`config.mk`:
```
export PLATFORM = ihp-sg13g2
export DESIGN_NAME = partial_sum_folder
export DESIGN_NICKNAME = d
export VERILOG_FILES = /design/src/rtl/partial_sum_folder_pkg.sv /design/src/rtl/partial_sum_folder_lane_select.sv /design/src/rtl/partial_sum_folder.sv
export SDC_FILE = /design/constraint.sdc
export NUM_CORES = 1
export LEC_CHECK = 0
export BUFFER_PORTS_ARGS = -buffer_cell sg13g2_buf_4
export CORE_UTILIZATION = 56
export DETAILED_ROUTE_END_ITERATION = 12
export GPL_TIMING_DRIVEN = 0
export PLACE_DENSITY_LB_ADDON = 0.15
export SYNTH_ARGS = -nofsm -noshare
export SYNTH_HDL_FRONTEND = slang
export SYNTH_HIERARCHICAL = 1
export SYNTH_SLANG_ARGS = --single-unit
```
`constraint.sdc`:
```
create_clock -name clk -period 2 [get_ports clk]
set_input_delay 0.2 -clock clk [delete_from_list [all_inputs] [get_ports clk]]
set_output_delay 0.2 -clock clk [all_outputs]
set_load 0.01 [all_outputs]
```
`src/rtl/partial_sum_folder_pkg.sv`:
```
// Shared defaults and FSM encoding for the sequential partial-sum folder.
package partial_sum_fold_pkg;

  localparam int unsigned LANES = 8;
  localparam int unsigned IN_W  = 8;
  localparam int unsigned OUT_W = IN_W + $clog2(LANES);
  localparam int unsigned IDX_W = $clog2(LANES);

  typedef enum logic [1:0] {
    IDLE,
    ACCUM,
    DONE
  } state_t;

endpackage

```
`src/rtl/partial_sum_folder_lane_select.sv`:
```
// LANES:1 mux picking one IN_W-bit lane out of the packed lane register.
module lane_select #(
  parameter int unsigned LANES = 8,
  parameter int unsigned IN_W  = 8,
  parameter int unsigned IDX_W = 3
) (
  input  logic [LANES*IN_W-1:0] lanes,
  input  logic [IDX_W-1:0]      idx,
  output logic [IN_W-1:0]       lane
);

  always_comb begin
    lane = '0;
    for (int unsigned k = 0; k < LANES; k++) begin
      if (idx == IDX_W'(k)) lane = lanes[k*IN_W +: IN_W];
    end
  end

endmodule

```
`src/rtl/partial_sum_folder.sv`:
```
// Folds LANES partial sums into one total with a single shared adder,
// one lane per cycle, behind valid/ready handshakes on both sides.
module partial_sum_folder
  import partial_sum_fold_pkg::*;
#(
  parameter int unsigned LANES = partial_sum_fold_pkg::LANES,
  parameter int unsigned IN_W  = partial_sum_fold_pkg::IN_W,
  parameter int unsigned OUT_W = partial_sum_fold_pkg::OUT_W
) (
  input  logic                  clk,
  input  logic                  rst_n,
  input  logic                  in_valid,
  output logic                  in_ready,
  input  logic [LANES*IN_W-1:0] in_sums,
  output logic                  out_valid,
  input  logic                  out_ready,
  output logic [OUT_W-1:0]      out_sum
);

  localparam int unsigned IDX_W_L = (LANES > 1) ? $clog2(LANES) : 1;

  state_t                  state_q, state_d;
  logic [LANES*IN_W-1:0]   lanes_q;
  logic [OUT_W-1:0]        acc_q;
  logic [IDX_W_L-1:0]      idx_q;
  logic [IN_W-1:0]         lane_val;
  logic                    accept;
  logic                    last;

  lane_select #(
    .LANES (LANES),
    .IN_W  (IN_W),
    .IDX_W (IDX_W_L)
  ) u_lane_select (
    .lanes (lanes_q),
    .idx   (idx_q),
    .lane  (lane_val)
  );

  assign last   = (idx_q == IDX_W_L'(LANES - 1));
  assign accept = in_valid && in_ready;

  always_ff @(posedge clk or negedge rst_n) begin
    if (!rst_n) state_q <= IDLE;
    else        state_q <= state_d;
  end

  // DONE with out_ready doubles as an accept slot, so streaming needs no IDLE bubble.
  always_comb begin
    state_d  = state_q;
    in_ready = 1'b0;
    unique case (state_q)
      IDLE: begin
        in_ready = 1'b1;
        if (in_valid) state_d = ACCUM;
      end
      ACCUM: begin
        if (last) state_d = DONE;
      end
      DONE: begin
        in_ready = out_ready;
        if (out_ready) state_d = in_valid ? ACCUM : IDLE;
      end
      default: state_d = IDLE;
    endcase
  end

  always_ff @(posedge clk or negedge rst_n) begin
    if (!rst_n) begin
      lanes_q <= '0;
      acc_q   <= '0;
      idx_q   <= '0;
    end else if (accept) begin
      lanes_q <= in_sums;
      acc_q   <= '0;
      idx_q   <= '0;
    end else if (state_q == ACCUM) begin
      acc_q <= acc_q + {{(OUT_W-IN_W){1'b0}}, lane_val};
      idx_q <= last ? '0 : idx_q + IDX_W_L'(1);
    end
  end

  assign out_valid = (state_q == DONE);
  assign out_sum   = acc_q;

endmodule

```
==> results.yml, run 1 <==
layout:
  net_count_of_the_finished_layout: 599
  post_route_cells_drive_above_1_share: 0.267
  growth_of_design_area_from_synthesis_to_finish_pct: 29.4
  final_area_sq_um: 9800
  diodes: 0
drt:
  routed_via_density: 6.45
  post-route-drc-count: 0
  post_drt_wl_per_cell_um: 29.5
  routed_wirelength_mm: 15.6
  drtAntennaViolNets: 0
  firstDrtPassIters: 5
  first_iter_violations: 281
  total_via_count_in_the_routed_design: 3410
clock_tree:
  clkTransAtPathRegs_ns: 0.03
  clkLatencyLatePin_ns: 0.33
  cts_tree: "built"
  htreeDepth: 4
  clock_sink_count: 80
  clock_tree.buffer_depth: 2
  tritoncts.num_buffers: 17
  root_buffer: "buf_4"
synth:
  gate_count_after_technology_mapping: 370
  yosysWarningCount: 4
  netlist-cell-type-count: 36
  post_syn_area_sq_um: 7580
  synth_seq_area_share: 0.517
  synth_nets: 438
  synth_area_per_cell_sq_um: 20.5
  synth-seq-cells: 80
floorplanning:
  initial_util: 0.577
  design.portCount: 81
  dieWidth_um: 151
  std_cell_rows: 30
  core_footprint_sq_um: 13100
  well_tap_count: 0
  fp.dieArea_sq_um: 22900
  dieHeight_um: 151
timing:
  timing_hold_violations_final: 0
  worst_pin_slew_ns: 0.354
  final_critical_path_setup_slack_ns: -0.0367
  drv_fanout: 1
  final_cycle_share: 1.02
  fin_crit_ns: 2.04
  report.final.setup_viol: 4
  timing.hold.ws_ns: 0.0562
  max_freq_ghz: 0.491
  finClkSkew_ns: 0.00511
  rsz0062_at_grt: "true"
  max_slew_margin: 0.859
  maxSlewViolCount: 0
critical_path:
  worst_path_largest_cell_delay_ns: 0.20
  worst_r2r_startpoint: "idx_q[0]"
  cp-end-kind: "flop"
  cp_max_fo: 6
  timing.critical_path.cells: "buf_8, buf_1, and2_1, a22oi_1, nand2b_1, nand4_1, a22oi_1, nand2b_1, a221oi_1, buf_2, buf_2, or2_2, a221oi_1, or3_1, and3_1"
  cell_with_the_largest_stage_delay_on_the_worst_path: "dfrbpq_2"
  arrival_ns: 2.25
  worst_path_dominant_cell_family: "simple AND/OR/NAND/NOR gates"
  critPathLaunch: "idx_q[0]"
  timing_worst_setup_path_type: "flop to flop"
  cp_data_required_time_ns: 2.22
  worstSetupStartpointType: "flop"
  crit_buf_inv: 4
place:
  post-dp-hpwl_mm: 12.0
  port_buffers: 80
  placement.cell_area_sq_um: 8940
  gp_congestion: 0.520
global_route:
  global_router_s_overall_resource_usage: 0.0913
  grt_pass1_wl_mm: 23.6
  number_of_antenna_violations_at_the_first_check_in_global_routing: 0
  grt-ovfl-total: 0
  grt_max_degree: 17
  grt_pass1_vias: 3423
outcome:
  failing_checks: "fanout limit, setup timing"
  outcome: "finished with violations"
hold_path:
  holdCritPathClass: "primary input to flop"
  hold_path.startpoint: "in_sums[35]"
run:
  cap_viol_max_count: 0
## final timing paths
kind                               endpoint  slack [ns]  cells past startpoint
worst max-delay path             out_sum[8]       -0.04                     15
worst min-delay path            lanes_q[35]        0.06                      2
worst max register to register   out_sum[8]       -0.04                     15
worst min register to register  out_sum[10]        0.31                      2
max in group asynchronous        lanes_q[4]        0.94                      5
min in group asynchronous       lanes_q[63]        0.23                      2
## kinds of logic after synthesis
family,Yosys count,share of synthesized area
AOI/OAI and AO/OA,62,0.0840
xor gates and xnor gates,10,0.0192
buffers and inverters,30,0.0505
DFF,80,0.517
muxes,81,0.197
and+or+nand+nor,107,0.132
## per-layer routing
| metal | share of wire | track usage | wire length (um) |
|---|---|---|---|
| Metal2 | 0.53 | 0.235 | 8220 |
| Metal3 | 0.42 | 0.138 | 6590 |
| Metal4 | 0.050 | 0.00414 | 776 |
| Metal5 | 0 | 0 | 0 |
## layout make-up
type                    count  area [sq um]
repair buffers            143          1790
flip-flops and latches     80          3920
multi-input cells         260          3300
plain buffers              19           341
clock buffers              17           392
inverters                  10          54.4
fillers                   518          3320
## state kept, by name, indices dropped and copies added (netlist names)
signal,flops
state_q,2
out_sum,11
idx_q,3
lanes_q,64
## cell usage in the layout (no fill, tap or decap), types with 6 or more instances in the layout
cell type,instances
inv_1,10
dfrbpq_1,77
xnor2_1,6
nand4_1,7
and2_1,6
buf_16,7
a21oi_1,9
o21ai_1,24
buf_4,83
nor2_1,13
buf_2,13
nand2b_1,13
buf_8,20
a22oi_1,18
nand3_1,10
nand2_1,22
mux2_1,79
buf_1,56
## synth_stat cells
cell | instances | area (sq um)
a22oi_1 | 18 | 195
a21oi_1 | 11 | 99.8
mux2_1 | 79 | 1430
o21ai_1 | 24 | 218
nand3_1 | 10 | 90.7
nor4_2 | 1 | 21.8
buf_8 | 3 | 70.8
dfrbpq_1 | 80 | 3920
or2_2 | 2 | 21.8
nand4_1 | 7 | 76.2
and3_1 | 2 | 25.4
nor2_1 | 14 | 102
or3_2 | 1 | 14.5
mux2_2 | 1 | 20.0
buf_1 | 6 | 43.5
buf_2 | 7 | 63.5
xnor2_1 | 6 | 87.1
mux4_1 | 1 | 38.1
xor2_1 | 4 | 58.1
buf_4 | 1 | 14.5
nor3_1 | 5 | 45.4
or3_1 | 4 | 50.8
inv_1 | 10 | 54.4
or2_1 | 5 | 45.4
buf_16 | 3 | 136
a221oi_1 | 5 | 72.6
nand2_1 | 23 | 167
nor2b_2 | 3 | 38.1
nor3_2 | 1 | 16.3
and4_1 | 1 | 14.5
nand3b_1 | 3 | 38.1
nor2b_1 | 5 | 45.4
and2_1 | 6 | 54.4
a21o_1 | 4 | 50.8
nand2b_1 | 13 | 118
or4_1 | 1 | 14.5
## stage by stage
step	setup TNS [ns]	instances	utilization	setup WS, ns
2_1_floorplan	0	370	-	0.211
3_3_place_gp	-0.172	450	0.666	-0.0646
3_5_place_dp	-2.56	478	0.681	-0.478
4_1_cts	0	514	0.727	0.00199
5_1_grt	-0.931	529	0.747	-0.167
6_report	-0.0926	529	0.747	-0.0367
## what timing repair did
item,CTS,global route
endpoints found under the setup margin,9,8
pin swaps,14,27
setup buffers,19,16
hold buffers,0,0
gates resized for setup,14,18
Power of run 1 is left out: the tool's default activity adds up to more than one toggle a clock period on the data nets, which glitch-free logic cannot reach.
==> inputs of run 2 (changes only) <==
- RECOVER_POWER: default -> 25
==> results.yml, run 2 (synthesis results as in run 1) <==
layout:
  final_area_sq_um: 9800
  post_route_cells_drive_above_1_share: 0.265
  largest_reg_flops: 64
  finish.utilization: 0.747
  net_count_of_the_finished_layout: 599
  most_frequent_standard_cell_in_the_layout_excluding_fill_and_tap_cells: "buf_4"
  growth_of_design_area_from_synthesis_to_finish_pct: 29.4
  diodes: 0
  layout_common_cells: "buf_4 (82), mux2_1 (79), dfrbpq_1 (77)"
  registers.top_by_ff_count: "lanes_q"
  filler_cell_count: 518
critical_path:
  arrival_ns: 2.25
  cp_data_required_time_ns: 2.22
  worst_r2r_path_depth: 15
  critPathLaunch: "idx_q[0]"
  timing_worst_setup_path_type: "flop to flop"
  cp_max_fo: 6
  worst_r2r_startpoint: "idx_q[0]"
  worst_setup_path_endpoint: "out_sum[8]"
  timing.reg2reg.setup_slack_ns: -0.04
  worstReg2RegEnd: "out_sum[8]"
  cp-end-kind: "flop"
  worstSetupStartpointType: "flop"
floorplanning:
  std_cell_rows: 30
  design.portCount: 81
  initial_util: 0.577
  dieWidth_um: 151
  well_tap_count: 0
  dieHeight_um: 151
  core_footprint_sq_um: 13100
  fp.dieArea_sq_um: 22900
hold_path:
  holdCritPathClass: "primary input to flop"
global_route:
  grt_pass1_wl_mm: 23.6
  number_of_antenna_violations_at_the_first_check_in_global_routing: 0
  grt_max_degree: 17
  grt_pass1_vias: 3423
  grt-ovfl-total: 0
  global_router_s_overall_resource_usage: 0.0913
outcome:
  outcome: "finished with violations"
  failing_checks: "fanout limit, setup timing"
place:
  port_buffers: 80
  gp_congestion: 0.520
  post-dp-hpwl_mm: 12.0
  detailedPlace.worstSlack_ns: -0.478
  placement.cell_area_sq_um: 8940
drt:
  total_via_count_in_the_routed_design: 3405
  firstDrtPassIters: 5
  post_drt_wl_per_cell_um: 29.5
  routedLengthmetal2_mm: 8.18
  first_iter_violations: 270
  routed_via_density: 6.44
  drtAntennaViolNets: 0
  routed_wirelength_mm: 15.6
  wl_metal3_mm: 6.62
  routed-wl-metal4_um: 794
  post-route-drc-count: 0
timing:
  final_critical_path_setup_slack_ns: -0.0377
  maxSlewViolCount: 0
  fin_crit_ns: 2.04
  worst_pin_slew_ns: 0.354
  rsz0062_at_grt: "true"
  max_freq_ghz: 0.491
  report.final.setup_viol: 4
  final_cycle_share: 1.02
  drv_fanout: 1
  timing_hold_violations_final: 0
  finClkSkew_ns: 0.00542
  tns_ns: -0.0982
  max_slew_margin: 0.859
clock_tree:
  root_buffer: "buf_4"
  clock_sink_count: 80
  tritoncts.num_buffers: 17
  htreeDepth: 4
  cts-hold-fix-buffers: 0
  clkTransAtPathRegs_ns: 0.03
  clkLatencyLatePin_ns: 0.33
  clock_tree.buffer_depth: 2
  cts_tree: "built"
run:
  cap_viol_max_count: 0
==> run 2: cell count changes in the layout (fill, tap and decap cells not counted), sizes merged <==
| cell | before | now |
|---|---|---|
| dlygate4sd2 | 0 | 1 |
| buf | 179 | 178 |
==> run 2: how the worst min path moves through the flow <==
stage,start,to,slack (ns),cells past startpoint
after floorplan,rst_n,idx_q[0],0.30,0
after global placement,out_sum[10],out_sum[10],0.31,2
after detailed placement,lanes_q[34],lanes_q[34],0.31,1
after CTS,in_sums[52],lanes_q[52],0.04,2
after global routing,in_sums[36],lanes_q[36],0.02,2
final,in_sums[35],lanes_q[35],0.06,2
==> run 2: metrics by stage <==
step / cells / hold WS (ns)
2_1_floorplan: 370 / 0.297
3_5_place_dp: 478 / 0.310
5_1_grt: 529 / 0.0221
6_report: 529 / 0.0563
4_1_cts: 514 / 0.0435
3_3_place_gp: 450 / 0.306
==> run 2: cell type report <==
cell class	count	area, sq um	area share
plain buffers	19	341	0.0348
clock buffers	17	392	0.0400
repair buffers	143	1790	0.182
flip-flops and latches	80	3920	0.400
inverters	10	54.4	0.00555
multi-input cells	260	3300	0.337
==> run 2: critical path, cell delays in order, from the launching register on <==
cell,delay (ns)
dfrbpq_2,0.20
buf_8,0.09
buf_1,0.08
and2_1,0.10
a22oi_1,0.11
nand2b_1,0.11
nand4_1,0.20
a22oi_1,0.15
nand2b_1,0.08
a221oi_1,0.17
buf_2,0.15
buf_2,0.09
or2_2,0.08
a221oi_1,0.08
or3_1,0.17
and3_1,0.08
==> run 2: layer usage <==
metal,global-route usage,part of all wire
Metal4,0.00414,0.051
Metal5,0,0
Metal3,0.138,0.42
Metal2,0.235,0.52
==> run 2: what timing repair did <==
action	in CTS	in global routing
pin swaps	14	27
resized for setup	14	18
endpoints found under the hold margin	0	0
setup endpoints to repair	9	8
setup buffers	19	16
cloned	0	0
Power of run 2 is left out for the same reason.
==> inputs of run 3 (changes only) <==
- SKIP_CTS_REPAIR_TIMING: default -> 1
==> results.yml, run 3 (synthesis results as in run 1) <==
layout:
  most_frequent_standard_cell_in_the_layout_excluding_fill_and_tap_cells: "buf_4"
  post_route_cells_drive_above_1_share: 0.259
  finish.cell_count_without_fillers: 532
  diodes: 0
  growth_of_design_area_from_synthesis_to_finish_pct: 29.8
  net_count_of_the_finished_layout: 602
  finish.utilization: 0.750
  largest_reg_flops: 64
  layout_common_cells: "buf_4 (81), mux2_1 (79), dfrbpq_1 (77)"
  registers.top_by_ff_count: "lanes_q"
clock_tree:
  cts_tree: "built"
  tritoncts.num_buffers: 17
  htreeDepth: 4
  root_buffer: "buf_4"
  clock_sink_count: 80
  clkTransAtPathRegs_ns: 0.03
  clock_tree.buffer_depth: 2
  clkLatencyLatePin_ns: 0.33
floorplanning:
  dieWidth_um: 151
  well_tap_count: 0
  fp.dieArea_sq_um: 22900
  dieHeight_um: 151
  std_cell_rows: 30
  core_footprint_sq_um: 13100
  initial_util: 0.577
  design.portCount: 81
run:
  cap_viol_max_count: 0
outcome:
  failing_checks: "fanout limit, setup timing"
  outcome: "finished with violations"
timing:
  finClkSkew_ns: 0.00617
  final_critical_path_setup_slack_ns: -0.0270
  timing_hold_violations_final: 0
  max_freq_ghz: 0.493
  drv_fanout: 1
  fin_crit_ns: 2.03
  maxSlewViolCount: 0
  rsz0062_at_grt: "true"
  worst_pin_slew_ns: 0.358
  final_cycle_share: 1.01
  max_slew_margin: 0.857
  report.final.setup_viol: 2
critical_path:
  cp_data_required_time_ns: 2.20
  worst_r2r_path_depth: 16
  worstReg2RegEnd: "out_sum[6]"
  worstSetupStartpointType: "flop"
  worst_r2r_startpoint: "idx_q[2]"
  cp_max_fo: 8
  cp-end-kind: "flop"
  timing.reg2reg.setup_slack_ns: -0.03
  arrival_ns: 2.23
  timing_worst_setup_path_type: "flop to flop"
global_route:
  grt_pass1_wl_mm: 23.2
  grt_pass1_vias: 3332
  grt_max_degree: 17
  global_router_s_overall_resource_usage: 0.0897
  number_of_antenna_violations_at_the_first_check_in_global_routing: 0
  grt-ovfl-total: 0
hold_path:
  min_path_cells: 2
  min_to: "lanes_q[35]"
  hold_path.startpoint: "in_sums[35]"
  holdCritPathClass: "primary input to flop"
drt:
  routed_via_density: 6.48
  firstDrtPassIters: 4
  first_iter_violations: 268
  post_drt_wl_per_cell_um: 29.5
  post-route-drc-count: 0
  drtAntennaViolNets: 0
  total_via_count_in_the_routed_design: 3447
  routed_wirelength_mm: 15.7
place:
  gp_congestion: 0.520
  post-place-cells: 478
  port_buffers: 80
  post-dp-hpwl_mm: 12.0
==> run 3: changes by cell type in the layout (fill, tap and decap cells not counted), sizes merged <==
cell,previous run,this run
buf,178,181
==> run 3: worst max-delay path by stage <==
| stage | cells past startpoint | slack [ns] | from | end |
|---|---|---|---|---|
| 3_3_place_gp | 13 | -0.06 | idx_q[0] | out_sum[9] |
| 6_report | 16 | -0.03 | idx_q[2] | out_sum[6] |
| 5_1_grt | 16 | -0.17 | idx_q[0] | out_sum[10] |
| 3_5_place_dp | 15 | -0.48 | idx_q[0] | out_sum[10] |
| 2_1_floorplan | 13 | 0.21 | idx_q[0] | out_sum[10] |
| 4_1_cts | 15 | -0.52 | idx_q[0] | out_sum[10] |
==> run 3: worst max-delay path, cell delays in order (launching register included) <==
cell and delay, ns:
dfrbpq_2 0.20, buf_16 0.09, buf_1 0.07, nor2b_2 0.14, a22oi_1 0.12, nand2b_1 0.12, nand4_1 0.06, buf_2 0.09
buf_1 0.09, buf_1 0.09, or2_2 0.10, o21ai_1 0.05, buf_2 0.12, o21ai_1 0.17, o21ai_1 0.13, a221oi_1 0.19
o21ai_1 0.08
==> run 3: layout make-up <==
| type | count | area [sq um] |
|---|---|---|
| plain buffers | 20 | 386 |
| flip-flops and latches | 80 | 3920 |
| inverters | 10 | 54.4 |
| fillers | 534 | 3280 |
| multi-input cells | 260 | 3300 |
| repair buffers | 145 | 1770 |
| clock buffers | 17 | 392 |
==> run 3: through the flow <==
step | cell area [sq um] | setup TNS (ns) | worst slack (ns) | hold slack, ns
global placement | 8740 | -0.172 | -0.0646 | 0.306
global route | 9830 | -0.864 | -0.174 | 0.0235
finish | 9830 | -0.0302 | -0.0270 | 0.0581
CTS | 9330 | -2.92 | -0.516 | 0.0435
floorplan | 7580 | 0 | 0.211 | 0.297
detailed placement | 8940 | -2.56 | -0.478 | 0.310
==> run 3: layer usage <==
layer	routed length, um	track usage	up-vias	share of wire
Metal5	0	0	-	0
Metal4	978	0.00296	0	0.062
Metal1	-	-	1718	-
Metal3	6590	0.137	152	0.42
Metal2	8120	0.231	1577	0.52
Power of run 3 is left out for the same reason.
